[config.mk]
export PLATFORM = asap7
export DESIGN_NAME = game_ctrl_flat
export DESIGN_NICKNAME = d
export VERILOG_FILES = /design/src/rtl/game_ctrl_pkg.sv /design/src/rtl/game_ctrl_if.sv /design/src/rtl/game_ctrl_step_div.sv /design/src/rtl/game_ctrl.sv /design/src/flat_wrapper.sv
export SDC_FILE = /design/constraint.sdc
export NUM_CORES = 1
export LEC_CHECK = 0
export BUFFER_PORTS_ARGS = -buffer_cell BUFx2_ASAP7_75t_R
export CAP_MARGIN = 20
export CORE_ASPECT_RATIO = 0.5
export CORE_MARGIN = 1
export CORE_UTILIZATION = 52
export CORNER = BC
export CTS_CLUSTER_SIZE = 14
export DETAILED_ROUTE_END_ITERATION = 8
export PLACE_DENSITY = 0.78
export SKIP_LAST_GASP = 1
export SLEW_MARGIN = 20
export SYNTH_ARGS = -nofsm -noshare
export SYNTH_HDL_FRONTEND = slang
export SYNTH_SLANG_ARGS = --single-unit
[constraint.sdc]
# times in ps, capacitances in fF
create_clock -name clk_i -period 200 [get_ports clk_i]
set_clock_uncertainty 10 [all_clocks]
set_input_delay 40 -clock clk_i [delete_from_list [all_inputs] [get_ports clk_i]]
set_output_delay 40 -clock clk_i [all_outputs]
set_load 0.5 [all_outputs]
[src/rtl/game_ctrl_pkg.sv]
// Shared types and default sizing for the stopwatch game sequencer.
package game_pkg;

    typedef enum logic [1:0] {
        IDLE = 2'd0,
        RUN  = 2'd1,
        HOLD = 2'd2,
        OVER = 2'd3
    } state_t;

    localparam int LED_NUM_DEF = 10;
    localparam int CNT_LIM_DEF = 100;
    localparam int LIVES_DEF   = 3;
    localparam int CNT_W       = $clog2(CNT_LIM_DEF);

endpackage

[src/rtl/game_ctrl_if.sv]
// Player/strip-facing signal bundle of game_ctrl; slave is the controller side.
interface game_ctrl_if #(
    parameter int LED_NUM = game_pkg::LED_NUM_DEF,
    parameter int CNT_LIM = game_pkg::CNT_LIM_DEF,
    parameter int LIVES   = game_pkg::LIVES_DEF
) ();
    import game_pkg::*;

    logic                       tick_i;
    logic                       btn_i;
    logic [LED_NUM-1:0]         led_i;
    logic [$clog2(CNT_LIM):0]   cnt_o;
    logic [$clog2(CNT_LIM):0]   score_o;
    logic [$clog2(LIVES+1)-1:0] lives_o;
    state_t                     state_o;
    logic                       hit_o;
    logic                       miss_o;

    modport slave (
        input  tick_i, btn_i, led_i,
        output cnt_o, score_o, lives_o, state_o, hit_o, miss_o
    );

    modport master (
        output tick_i, btn_i, led_i,
        input  cnt_o, score_o, lives_o, state_o, hit_o, miss_o
    );

endinterface

[src/rtl/game_ctrl_step_div.sv]
// Programmable divider of the base tick: step_o fires on the period-th enabled tick.
module step_div #(
    parameter int PW = 4
) (
    input  logic          clk_i,
    input  logic          rst_n_i,
    input  logic          en_i,
    input  logic          clr_i,
    input  logic [PW-1:0] period_i,
    output logic          step_o
);
    logic [PW-1:0] sub_q;
    logic          wrap_s;

    // Last sub-count of the current period; combinational so the step lands one clock after the tick.
    always_comb begin
        wrap_s = (sub_q == (period_i - PW'(1)));
        step_o = en_i & wrap_s;
    end

    // Sub-count of enabled ticks within one step period.
    always_ff @(posedge clk_i or negedge rst_n_i) begin
        if (!rst_n_i) begin
            sub_q <= PW'(0);
        end else if (clr_i) begin
            sub_q <= PW'(0);
        end else if (en_i) begin
            sub_q <= wrap_s ? PW'(0) : sub_q + PW'(1);
        end else begin
            sub_q <= sub_q;
        end
    end

endmodule

[src/rtl/game_ctrl.sv]
// Stopwatch-game sequencer: steps the LED counter, scores stops against the lit LED
// fed back from led_strip, and tracks lives through IDLE/RUN/HOLD/OVER.
module game_ctrl
    import game_pkg::*;
#(
    parameter int LED_NUM    = LED_NUM_DEF,
    parameter int CNT_LIM    = CNT_LIM_DEF,
    parameter int LIVES      = LIVES_DEF,
    parameter int STEP_INIT  = 8,
    parameter int STEP_MIN   = 2,
    parameter int HOLD_TICKS = 50
) (
    input  logic       clk_i,
    input  logic       rst_n_i,
    game_ctrl_if.slave g
);
    localparam int CW = $clog2(CNT_LIM) + 1;
    localparam int LW = $clog2(LIVES + 1);
    localparam int PW = $clog2(STEP_INIT + 1);
    localparam int HW = $clog2(HOLD_TICKS) + 1;

    state_t             state_q;
    logic [CW-1:0]      cnt_q, cnt_d;
    logic [CW-1:0]      score_q, score_d;
    logic [LW-1:0]      lives_q, lives_d;
    logic [PW-1:0]      period_q, period_d;
    logic [HW-1:0]      hold_q;
    logic               btn_q, hit_q, miss_q;
    logic [LED_NUM-1:0] led_s;
    logic               press_s, lit_s, step_s, step_en_s, step_clr_s, hold_done_s;

    // Edge detect on the button and derived enables for the divider and hold timer.
    always_comb begin
        led_s       = g.led_i;
        lit_s       = |led_s;
        press_s     = g.btn_i & ~btn_q;
        step_en_s   = g.tick_i & (state_q == RUN) & ~press_s;
        step_clr_s  = (state_q != RUN);
        hold_done_s = g.tick_i & (hold_q == HW'(HOLD_TICKS - 1));
    end

    // Saturating / wrapping next values; period is compared before it is decremented.
    always_comb begin
        cnt_d = (cnt_q == CW'(CNT_LIM - 1)) ? CW'(0) : cnt_q + CW'(1);
        if (score_q >= CW'(CNT_LIM - 1)) begin
            score_d = score_q;
        end else begin
            score_d = score_q + CW'(1);
        end
        if (period_q > PW'(STEP_MIN)) begin
            period_d = period_q - PW'(1);
        end else begin
            period_d = PW'(STEP_MIN);
        end
        if (lives_q != LW'(0)) begin
            lives_d = lives_q - LW'(1);
        end else begin
            lives_d = LW'(0);
        end
    end

    step_div #(.PW(PW)) u_step_div (
        .clk_i    (clk_i),
        .rst_n_i  (rst_n_i),
        .en_i     (step_en_s),
        .clr_i    (step_clr_s),
        .period_i (period_q),
        .step_o   (step_s)
    );

    // Game FSM with counter, score, lives, speed and result pulses.
    always_ff @(posedge clk_i or negedge rst_n_i) begin
        if (!rst_n_i) begin
            state_q  <= IDLE;
            cnt_q    <= CW'(0);
            score_q  <= CW'(0);
            lives_q  <= LW'(LIVES);
            period_q <= PW'(STEP_INIT);
            hold_q   <= HW'(0);
            btn_q    <= 1'b0;
            hit_q    <= 1'b0;
            miss_q   <= 1'b0;
        end else begin
            btn_q  <= g.btn_i;
            hit_q  <= 1'b0;
            miss_q <= 1'b0;
            case (state_q)
                IDLE: begin
                    cnt_q <= CW'(0);
                    if (press_s) begin
                        score_q  <= CW'(0);
                        lives_q  <= LW'(LIVES);
                        period_q <= PW'(STEP_INIT);
                        state_q  <= RUN;
                    end
                end
                RUN: begin
                    // A press in the same cycle as a tick wins: the divider is held off.
                    if (press_s) begin
                        if (lit_s) begin
                            hit_q    <= 1'b1;
                            score_q  <= score_d;
                            period_q <= period_d;
                        end else begin
                            miss_q  <= 1'b1;
                            lives_q <= lives_d;
                        end
                        hold_q  <= HW'(0);
                        state_q <= HOLD;
                    end else if (step_s) begin
                        cnt_q <= cnt_d;
                    end
                end
                HOLD: begin
                    if (hold_done_s) begin
                        hold_q  <= HW'(0);
                        state_q <= (lives_q == LW'(0)) ? OVER : RUN;
                    end else if (g.tick_i) begin
                        hold_q <= hold_q + HW'(1);
                    end
                end
                OVER: begin
                    if (press_s) begin
                        cnt_q   <= CW'(0);
                        state_q <= IDLE;
                    end
                end
                default: begin
                    state_q <= IDLE;
                end
            endcase
        end
    end

    assign g.cnt_o   = cnt_q;
    assign g.score_o = score_q;
    assign g.lives_o = lives_q;
    assign g.state_o = state_q;
    assign g.hit_o   = hit_q;
    assign g.miss_o  = miss_q;

endmodule

[src/flat_wrapper.sv]
// flat-port wrapper written by rule: the top's interface ports become plain ports
module game_ctrl_flat import game_pkg::*;
#(
    parameter int LED_NUM    = LED_NUM_DEF,
    parameter int CNT_LIM    = CNT_LIM_DEF,
    parameter int LIVES      = LIVES_DEF,
    parameter int STEP_INIT  = 8,
    parameter int STEP_MIN   = 2,
    parameter int HOLD_TICKS = 50
)
  (clk_i, rst_n_i, g_tick_i, g_btn_i, g_led_i, g_cnt_o, g_score_o, g_lives_o, g_state_o, g_hit_o, g_miss_o);
  game_ctrl_if #(.LED_NUM(LED_NUM), .CNT_LIM(CNT_LIM), .LIVES(LIVES)) g_i ();
  input  logic clk_i;
  input  logic rst_n_i;
  input wire logic [$bits(g_i.tick_i)-1:0] g_tick_i;
  input wire logic [$bits(g_i.btn_i)-1:0] g_btn_i;
  input wire logic [$bits(g_i.led_i)-1:0] g_led_i;
  output wire logic [$bits(g_i.cnt_o)-1:0] g_cnt_o;
  output wire logic [$bits(g_i.score_o)-1:0] g_score_o;
  output wire logic [$bits(g_i.lives_o)-1:0] g_lives_o;
  output wire logic [$bits(g_i.state_o)-1:0] g_state_o;
  output wire logic [$bits(g_i.hit_o)-1:0] g_hit_o;
  output wire logic [$bits(g_i.miss_o)-1:0] g_miss_o;
  assign g_i.tick_i = g_tick_i;
  assign g_i.btn_i = g_btn_i;
  assign g_i.led_i = g_led_i;
  assign g_cnt_o = g_i.cnt_o;
  assign g_score_o = g_i.score_o;
  assign g_lives_o = g_i.lives_o;
  assign g_state_o = g_i.state_o;
  assign g_hit_o = g_i.hit_o;
  assign g_miss_o = g_i.miss_o;
  game_ctrl #(.LED_NUM(LED_NUM), .CNT_LIM(CNT_LIM), .LIVES(LIVES), .STEP_INIT(STEP_INIT), .STEP_MIN(STEP_MIN), .HOLD_TICKS(HOLD_TICKS)) u_core (.clk_i(clk_i), .rst_n_i(rst_n_i), .g(g_i));
endmodule
After elaboration in Yosys (flattened, before gate mapping)
Cells that the tools add are included. Widths: inputs -> output; s select.

$add $sub $neg: 6. Order comparisons: 2. Equal/unequal tests: 17. Multiplexer cells: 38. Bitwise logic cells: 7. Reduce and logical (&&, ||, !) cells: 14.

Operators with widths (number): $mux 8 (7); $mux 4 (7); $pmux 8 s3 (1); $mux 7 (3); $mux 2 (9); $add 8x1->8 const B (2); $pmux 8 s2 (1); $reduce_and 4->1 (4); $ne 2x1->1 const B (7); $pmux 7 s2 (1); $reduce_or 10->1 (1); $eq 8x7->1 const B (1); $ge 8x7->1 const B (1); $pmux 2 s4 (1); $pmux 4 s2 (1); $reduce_bool 2->1 (4); $add 7x1->7 const B (1); $eq 7x6->1 const B (1); $mux 1 (6); $ne 2x2->1 const B (3); $and 1x1->1 (5); $reduce_and 5->1 (1); $add 4x1->4 const B (1); $eq 2x2->1 const B (2); 11 further kinds (13).

Register bits after elaboration: 38. Input port bits: 14. Output and inout bits: 22. Word-level logic and storage cells: 94.

Depth between registers and ports, before layout
Gate-level depths: netlist of run 1.

Word-level depth: 8. Mapped depth: 8. Mapped depth without buffers: 6.

By module
Synthesis of run 1 repeated with hierarchy kept, for this count alone.

Cell total of the unflattened synthesis: 245. Area, all modules: 34.219 sq um.

Modules (own cells, without submodules): game_ctrl (times used 1, cells each 203, area an instance 28.460 sq um, seq. area each 12.889 sq um); step_div (times used 1, cells each 42, area an instance 5.759 sq um, seq. area each 1.516 sq um).

Least setup slack after synthesis of run 1
OpenSTA, ideal clock, no wires.

Path type: reg-to-reg. From: reg u_core.period_q[1]. To: reg u_core.cnt_q[5], in the netlist u_core.g.cnt_o[5]. Setup time: 14.6 ps. Data arrival time: 184.4 ps. Required time: 175.4 ps. Setup slack: -9.1 ps. Stages on the path, launching flop included: 8. Path buffers: 1. Clock period less this slack: 209.1 ps. Cell sequence: DFFASRHQNx1 -> XOR2x2 -> XNOR2x1 -> AND2x4 -> AO31x2 -> BUFx6f -> AND4x1 -> AO21x2.

Word-level cells in the longest chain between the ends: 5.

Ends and longest elaborated chain: start, declared (RTL line game_ctrl.sv:26) `logic [PW-1:0] period_q, period_d;`; start signal, assigned (RTL line game_ctrl.sv:78) `period_q <= PW'(STEP_INIT);`; start signal, assigned (RTL line game_ctrl.sv:93) `period_q <= PW'(STEP_INIT);`; start signal, assigned (RTL line game_ctrl.sv:103) `period_q <= period_d;`; $sub 4x1->4 (RTL line game_ctrl_step_div.sv:17) `wrap_s = (sub_q == (period_i - PW'(1)));`; $eq 4x4->1 (RTL line game_ctrl_step_div.sv:17); $and 1x1->1 (RTL line game_ctrl_step_div.sv:18) `step_o = en_i & wrap_s;`; $ne 2x1->1 (no line); $reduce_and 4->1 (no line); end signal, assigned (RTL line game_ctrl.sv:111) `cnt_q <= cnt_d;`; end, declared (RTL line game_ctrl.sv:23) `logic [CW-1:0] cnt_q, cnt_d;`.

No other way between the ends. A chain may end at the register's enable or synchronous reset.

Worst setup path in the final report of run 1
From: reg u_core.period_q[1]. To: reg u_core.cnt_q[0], in the netlist u_core.g.cnt_o[0].

The elaborated chain is that of the path after synthesis.

==> results of run 1 <==
routing by layer:
metal | track usage [%] | routed length [um] | up-vias
M1 | - | - | 1005
M2 | 18.9 | 237 | 1453
M3 | 18.3 | 349 | 192
M4 | 2.14 | 71 | 32
M5 | 2.88 | 27 | 0
M6 | 0 | 0 | 0
M7 | 0 | 0 | -
report_power, final:
part / total (mW) / leakage (nW) / switching (mW) / internal (mW)
clock: 0.164 / 0.468 / 0.0910 / 0.0728
sequential: 0.389 / 4.05 / 0.0667 / 0.322
combinational: 0.916 / 19.9 / 0.415 / 0.501
cell usage in the layout, fill, tap and decap left out, types with 4 or more instances in the layout:
cell type    netlist  routed
AND2x2            19      18
AND3x1             9       8
AND4x1             8       8
AND5x1             5       5
AO21x1            18      18
AO32x1             6       6
BUFx2              1      39
BUFx3              1      44
BUFx4              0       5
BUFx6f             4       4
DFFASRHQNx1       38      38
INVx1             36      36
NAND2x1            8       6
NAND2x2            3       5
NOR2x1             8       8
OA211x2            5       5
OA21x2             5       5
OAI21x1            8       8
OR2x2              4       4
OR3x1              8       8
OR4x1              7       7
TIEHIx1            1      38
XNOR2x1            5       5
XOR2x2             6       6
repair_timing:
| action | CTS | global route |
|---|---|---|
| gates resized for setup | 5 | 2 |
| hold buffers | 2 | 0 |
| setup endpoints to repair | 12 | 13 |
| hold endpoints to repair | 4 | 0 |
| setup buffers | 5 | 2 |
| pin swaps | 8 | 6 |
sequential cells by signal (all words and copies together) (netlist names):
name and cells:
u_core.g.cnt_o 8, u_core.hold_q 7, u_core.g.hit_o 1, u_core.g.score_o 8, u_core.period_q 4, u_core.g.lives_o 2, u_core.g.miss_o 1, u_core.u_step_div.sub_q 4
u_core.g.state_o 2, u_core.btn_q 1
worst min path at each step:
stage                              startpoint             endpoint  slack, ps
final                                 g_btn_i         u_core.btn_q          3
after floorplan                       rst_n_i  u_core.g.lives_o[0]          4
after global placement    u_core.g.lives_o[1]  u_core.g.lives_o[0]         30
after global routing                  g_btn_i         u_core.btn_q          2
after CTS                             g_btn_i         u_core.btn_q          2
after detailed placement  u_core.g.lives_o[1]  u_core.g.lives_o[0]         32
worst max-delay path: cells and delay by family, from the launching register on:
family / cells / cell delay (ps)
AOI/OAI and AO/OA: 2 / 36
xor gates and xnor gates: 1 / 22
buffers and inverters: 2 / 36
DFF: 1 / 51
and+or+nand+nor: 3 / 39
final cells by class:
class / instances / share of cell area [%]
flip-flops and latches: 38 / 33.2
tie cells: 38 / 3.83
inverters: 38 / 3.99
multi-input cells: 153 / 38.4
well taps: 40 / 2.69
repair buffers: 85 / 16.4
clock buffers: 7 / 1.51
through the flow:
step                cells  worst slack [ps]
floorplan             273             -9.07
global placement      384             -7.15
detailed placement    384             -10.6
CTS                   398             -5.32
global route          399             -10.9
finish                399             -7.54
cell families after synthesis:
kind of cell | Yosys count
and+or+nand+nor | 86
AOI/OAI and AO/OA | 53
buffers and inverters | 44
DFF | 38
xor gates and xnor gates | 14
other | 1
==> flow_results.org, run 1 <==
** STA
- The count of pins over their slew limit came to 0.
- Max frequency :: 4820 MHz
- Share of the clock period used by the worst path :: 104%
- Sum of negative setup slack :: -28.8 ps
- Setup repair after global routing could not meet its margin everywhere.
- Transition time at the pin with the least slew margin :: 86.7 ps
- The tightest hold path in the finished design has a slack of 3.45 ps.
- Final critical-path setup slack :: -7.54 ps
- Setup violations remaining at the end of the flow were counted as 6.
- Final critical path time including I/O delays and setup :: 208 ps
- Final number of hold-violating endpoints :: 0
- Headroom to the max-slew limit :: 72.9%

** Setup path
- Number of cells on the worst reg-to-reg path :: 8
- The setup path with the least slack is of type reg -> reg.
- Endpoint kind of the worst setup timing path :: register
- Critical register-to-register path endpoint :: u_core.g.cnt_o[0]
- The most critical setup path has its startpoint at u_core.period_q[1].
- Slowest stage cell, crit path :: DFFASRHQNx1
- Data on the critical path arrives at its endpoint at 228 ps.
- The worst register-to-register path has a setup slack of -8 ps.
- The most critical setup path has its endpoint at u_core.g.cnt_o[0].
- Along the worst path, the maximum fanout reaches 6.
- Nature of the critical path startpoint :: register
- Traced cell by cell, the critical path runs through BUFx3, NAND2x2, XNOR2x2, AND2x4, AO31x2, BUFx6f, AND3x1, AO21x2.
- Worst path required time :: 220 ps
- In this design, the stage delay of the slowest critical-path cell is 51 ps.
- Launch instance of the worst register-to-register path :: u_core.period_q[1]

** Route
- First drt pass iteration count :: 4
- Drt wl/cell :: 1.72 um
- In this run, the number of DRC markers left after iteration 0 of detailed routing was 58.
- Remaining number of nets flagged by the antenna check after routing :: 0
- Dividing the detail-routed via count by the number of cells gives 6.72.
- Number of remaining DRC errors :: 0
- The routed design has 685 um of wire.
- Total number of vias :: 2682

** Floorplan
- The initial utilization of the core area, before any placement, comes to 54.7%.
- Die Ht :: 7.66 um
- Pin placement for this block handled 36 I/O pins.
- Measured along the x axis, the die boundary spans 13.3 um.
- The floorplan step defined a die boundary enclosing 102 um^2.
- The core region is 60.9 um^2.
- Std-Cell Rows :: 20

** Power
- Final Power :: 1.47 mW
- Leakage power total :: 24.5 nW
- In this run the power density over the cells is 33800 mW/mm^2.
- Max IR drop VDD :: 19300 uV

** Finish
- Summing all non-filler instances in the final layout gives an area of 43.4 um^2.
- The area growth from synthesis to layout is 30.4%.
- Fill cells in the final layout number 301.
- For this run, the post-layout net count is 373.
- 0 antenna diodes ended up in the layout.
- Fraction of layout cells with a size suffix above 1 :: 42.1%
- Multi-input combinational cell area :: 16.7 um^2
- Flip-flop and latch area :: 14.4 um^2
- Finished Core Util :: 71.3%

** Worst hold path
- Along the worst hold path, the cell count comes to 2.
- In this run the worst hold path is classified as in -> reg.

** Clock network
- CTS built an H-tree with a depth of 2.
- Clock tree synthesis selected as its root buffer the cell BUFx4.
- # clock sinks :: 38
- Clock-pin slew was measured on the worst setup and hold paths at 17 ps.
- Insertion delay to the later sink of the worst-skew pair :: 41 ps
- TritonCTS built the clock tree.
- In this run, CTS created clock tree buffers numbering 5.
- Clk buf depth :: 2

** Synthesis
- Area share of xor/xnor cells in the synthesized design :: 6.96%
- Synthesis inferred 38 register bits.
- Dominant cell by count in the synthesized netlist :: DFFASRHQNx1
- After synthesis, the cell types taking the most area are DFFASRHQNx1, AND2x2, AO21x1.
- Fraction of the mapped netlist area in compound gates :: 17.2%
- The average instance in the mapped netlist occupies 0.141 um^2.
- Counting distinct cell types in the post-synthesis netlist gives 36.
- Share of synthesized area occupied by flip-flops and latches :: 43.2%
- The biggest area contributor in the post-synthesis netlist is DFFASRHQNx1.
- Synthesis handed over a netlist of 236 instances.
- Predominant post-synthesis flop cell :: DFFASRHQNx1
- Of the total synthesized cell area, the portion taken by AND, OR, NAND and NOR gates is 25.0%.
- For this run, asynchronously set or reset flops after synthesis account for 100%.
- Area share of the largest cell type after synthesis :: 43.2%
- Post-synthesis instance area :: 33.3 um^2
- Total number of yosys warnings :: 1
- Main combinational cell family by area after synthesis :: simple AND/OR/NAND/NOR gates
- List of most frequent post-synthesis cells :: DFFASRHQNx1, INVx1, AND2x2
- The synthesized netlist devotes 0% of its cell area to adder and majority cells.

** Outcome
- Status :: finished with violations
- Violations in the final reports :: setup timing

** Place
- GP Congestion :: 0.574
- Sum of net half-perimeters after detailed placement :: 532 um
- The placed instances occupy a cell area of 41.8 um^2.
- Port Buffer Count :: 35

** Global routing
- Vias in the first global route :: 2530
- Entering global routing, the biggest net connects 26 pins.
- The first global-routing pass estimated 1130 um of wire.
- Overall routing resource usage :: 8.63%
- Summed over all layers, the global routing overflow is 0.

** Run
- Max cap viols :: 0
(Power assumes the default switching activity.)
==> run 2, diff against run 1 <==
ABC_AREA = 1   (was not set)
CORE_UTILIZATION = 53   (was 52)
GPL_ROUTABILITY_DRIVEN = 0   (was not set)
==> flow_results.org, run 2 <==
** Route
- The DRC violation total after the first TritonRoute iteration was 43 (-26%).
- The total length of routed M3 wires is 352 um (+0.86%).
- The sum of M4 wire segment lengths after detailed routing was 49 um (-31%).
- The number of vias per cell after detailed routing came to 6.28 (-6.5%).
- Routed Wire Length :: 701 um (+2.3%)
- Total number of vias :: 2877 (+7.3%)
- Drt wl/cell :: 1.53 um (-11%)
- M2 WL :: 263 um (+11%)
- First drt pass iteration count :: 2 (-2)
- Remaining number of nets flagged by the antenna check after routing :: 0 (unchanged)
- Number of remaining DRC errors :: 0 (unchanged)

** Synthesis
- The simple-gate share of the synthesized area is 31.9% (+6.9 points).
- Distinct cell type count of the synthesized netlist :: 32 (-11%)
- The post-synthesis async set-or-reset flop share is 100% (unchanged).
- In the synthesized netlist the dominant register cell turns out to be DFFASRHQNx1.
- The portion of synthesized cell area occupied by the leading cell type came to 36.1% (-7.1 points).
- Share of synthesized area occupied by flip-flops and latches :: 36.1% (-7.1 points)
- Dominant cell by count in the synthesized netlist :: INVx1
- Post-synthesis cell type with the largest combined area :: DFFASRHQNx1
- Area share of xor/xnor cells in the synthesized design :: 6.14% (-0.82 points)
- The post-synthesis register bit count is 38 (unchanged).
- Main area contributors after synthesis :: DFFASRHQNx1, NAND2x1, OAI21x1
- Total number of yosys warnings :: 1 (unchanged)
- List of most frequent post-synthesis cells :: INVx1, NAND2x1, DFFASRHQNx1
- Adder-cell share of the synthesized area :: 0% (unchanged)
- Cells after Synth :: 300 (+27%)
- After synthesis, the largest family of logic cells by area is simple AND/OR/NAND/NOR gates.
- Fraction of the mapped netlist area in compound gates :: 17.4% (+0.20 points)
- The mean instance size in the synthesized netlist came to 0.133 um^2 (-5.8%).
- Post-synthesis instance area :: 39.9 um^2 (+20%)

** Power
- Max IR drop VDD :: 13400 uV (-31%)
- Clk network pwr share :: 10.1% (-1.1 points)
- The power per unit of standard cell area came to 34300 mW/mm^2 (+1.3%).
- The net switching power is 0.775 mW (+35%).
- Part of the power in combinational logic :: 66.6% (+4.2 points)
- The total chip power was 1.69 mW (+15%).
- The leakage component of the power was 26.6 nW (+8.9%).
- The internal power consumption was 0.917 mW (+2.3%).
- The fraction of power spent switching nets is 45.8% (+6.8 points).
- The portion of total power attributed to sequential cells is 23.4% (-3.1 points).

** Worst hold path
- In this run the worst hold path is classified as in -> async.

** Run
- Max cap viols :: 0 (unchanged)

** Clock network
- TritonCTS built the clock tree.
- The clock network latency to the later pin of the worst-skew pair came to 42 ps (about the same).
- The maximum buffer depth of the clock tree is 2 (unchanged).
- The number of H-tree levels was 2 (unchanged).
- The clock-pin slew on the worst setup and hold paths came to 16 ps (about the same).
- The clock net sink count came to 38 (unchanged).
- The cell sitting at the root of the clock tree is a BUFx4.
- Number of buffers added by the clock tree synthesis step :: 5 (unchanged)

** STA
- The highest achievable clock rate was 4710 MHz (-2.3%).
- Setup repair after global routing could not meet its margin everywhere.
- Sum of negative setup slack :: -103 ps (-73.9 ps)
- The tightest hold margin was 3.70 ps (+0.249 ps).
- The number of endpoints with negative hold slack in the final report was 0 (unchanged).
- Headroom to the max-slew limit :: 67.6% (-5.3 points)
- Share of the clock period used by the worst path :: 106% (+2.4 points)
- Setup-violating endpoint count in the final report :: 12 (+6)
- Final critical-path setup slack :: -12.3 ps (-4.81 ps)
- Final critical path time including I/O delays and setup :: 212 ps (+4.81 ps)
- The count of pins over their slew limit came to 0 (unchanged).
- Transition time at the pin with the least slew margin :: 104 ps (+17.0 ps)

** Global routing
- The first-pass GRT wire length came to 1200 um (+6.0%).
- M4 demand-to-capacity share in global routing :: 2.56% (+0.42 points)
- Maximum number of pins on one net before global-route repair :: 31 (+19%)
- Overall routing resource usage :: 7.89% (-0.73 points)
- The total grt overflow is 0 (unchanged).
- M2 GRT Util :: 17.1% (-1.8 points)
- Grt M3 use :: 16.1% (-2.2 points)
- The via count of the first global-routing pass is 2731 (+7.9%).
- Busiest layer in global routing :: M2

** Setup path
- In this design, the critical path's most frequently occurring cell is NAND2x1.
- The worst setup slack for register-to-register paths was -12 ps (-5 ps).
- The critical path in this run is classified as reg -> reg.
- Arrival time worst endpoint :: 239 ps (+12 ps)
- Among cell families on the critical path, the largest total delay comes from simple AND/OR/NAND/NOR gates.
- Count of buffering cells on the critical path with inverters included :: 2 (unchanged)
- The worst setup path is launched from a register.
- Worst path cell trace :: NAND2x2, NOR2x2, BUFx3, OAI21x1, NAND2x1, NAND2x1, OAI21x1, BUFx6f, NAND3x2, NAND2x1
- The biggest fanout along the worst timing path was 8 (+2).
- Worst path required time :: 227 ps (+7 ps)
- STA classifies the critical path endpoint as a register.
- Crit path largest cell delay :: 56 ps (+4 ps)
- Slowest stage cell, crit path :: DFFASRHQNx1

** Finish
- The number of diodes came to 0 (unchanged).
- Most frequent cells in the layout :: INVx1, NAND2x1, DFFASRHQNx1, TIEHIx1, BUFx2
- Flip-flop and latch area :: 14.4 um^2 (unchanged)
- The summed area of non-filler cells in the final layout is 49.4 um^2 (+14%).
- The fraction of final layout cells sized beyond drive strength 1 came to 31.4% (-11 points).
- Multi-input combinational cell area :: 22.4 um^2 (+34%)
- Finished Core Util :: 68.1% (-3.1 points)
- Leaving out fill and tap cells, the most frequent cell in the layout is INVx1.
- From synthesis to final layout, the design area changed by 23.8%.
- Net count, final :: 429 (+15%)
- Post-Layout Cell Count :: 458 (+15%)
- The filler cell count came to 378 (+26%).

** Outcome
- Status :: finished with violations
- Violations in the final reports :: setup timing

** Floorplan
- The initial core utilization was 55.0% (+0.34 points).
- Area enclosed by the die boundary :: 116 um^2 (+14%)
- The die span in x came to 14.3 um (+7.1%).
- Std-Cell Rows :: 22 (+10%)
- The total core area is 72.5 um^2 (+19%).
- The I/O pin total came to 36 (unchanged).
- Die Ht :: 8.13 um (+6.2%)

** Place
- The HPWL after detailed placement came to 574 um (+8.0%).
- Port Buffer Count :: 35 (unchanged)
- Setup slack after placement :: -11.5 ps (-0.907 ps)
- The post-placement cell area came to 47.8 um^2 (+14%).
- Placed cell count :: 445 (+16%)
-- run 2: final cells by class --
| class | count | share of cell area [%] |
|---|---|---|
| Clock buffer | 6 | 1.39 |
| Tap cell | 44 | 2.60 |
| Multi-Input combinational cell | 203 | 45.3 |
| Tie cell | 38 | 3.37 |
| Sequential cell | 38 | 29.2 |
| Timing Repair Buffer | 78 | 13.4 |
| Inverter | 51 | 4.72 |
-- run 2: power groups by stage --
stage | Sequential (mW) | Clock, mW | Combinational [mW]
after floorplan | 0.406 | 0 | 0.819
after global placement | 0.403 | 0 | 1.05
after detailed placement | 0.405 | 0 | 1.06
after CTS | 0.395 | 0.174 | 1.11
after global routing | 0.400 | 0.181 | 1.17
final | 0.395 | 0.171 | 1.13
-- run 2: cell families (layout without fill, tap and decap cells) --
group	count (synthesis)	in the layout
xor+xnor	15	15
other cells	1	38
compound gates	63	63
buf+inv	58	135
simple gates	125	125
flops	38	38
-- run 2: worst register-to-register path, stage by stage, from the launching register on --
cell and delay [ps]:
DFFASRHQNx1 56, NAND2x2 25, NOR2x2 16, BUFx3 16, OAI21x1 9, NAND2x1 9, NAND2x1 9, OAI21x1 11
BUFx6f 22, NAND3x2 17, NAND2x1 8
-- run 2: metal layers --
| metal | vias to the layer above | share of wire, % |
|---|---|---|
| M7 | - | 0 |
| M1 | 1133 | - |
| M3 | 132 | 50 |
| M2 | 1575 | 38 |
| M5 | 0 | 5.0 |
| M4 | 37 | 7.0 |
| M6 | 0 | 0 |
-- run 2: worst paths after layout --
kind                                startpoint                          to  depth (start not counted)
setup / recovery            u_core.period_q[0]           u_core.g.cnt_o[2]                         10
setup reg to reg            u_core.period_q[0]           u_core.g.cnt_o[2]                         10
min in group clk_i                     g_btn_i                u_core.btn_q                          3
hold reg to reg            u_core.g.score_o[2]         u_core.g.score_o[2]                          1
hold / removal                         rst_n_i  u_core.u_step_div.sub_q[3]                          1
max in group asynchronous              rst_n_i            u_core.hold_q[2]                          2
-- run 2: repair_timing --
item	4_1_cts	5_1_grt
resized for setup	2	1
pin swaps	5	5
gates cloned	0	0
setup buffers	3	2
endpoints found under the hold margin	1	0
hold buffers	2	0
setup endpoints to repair	18	17
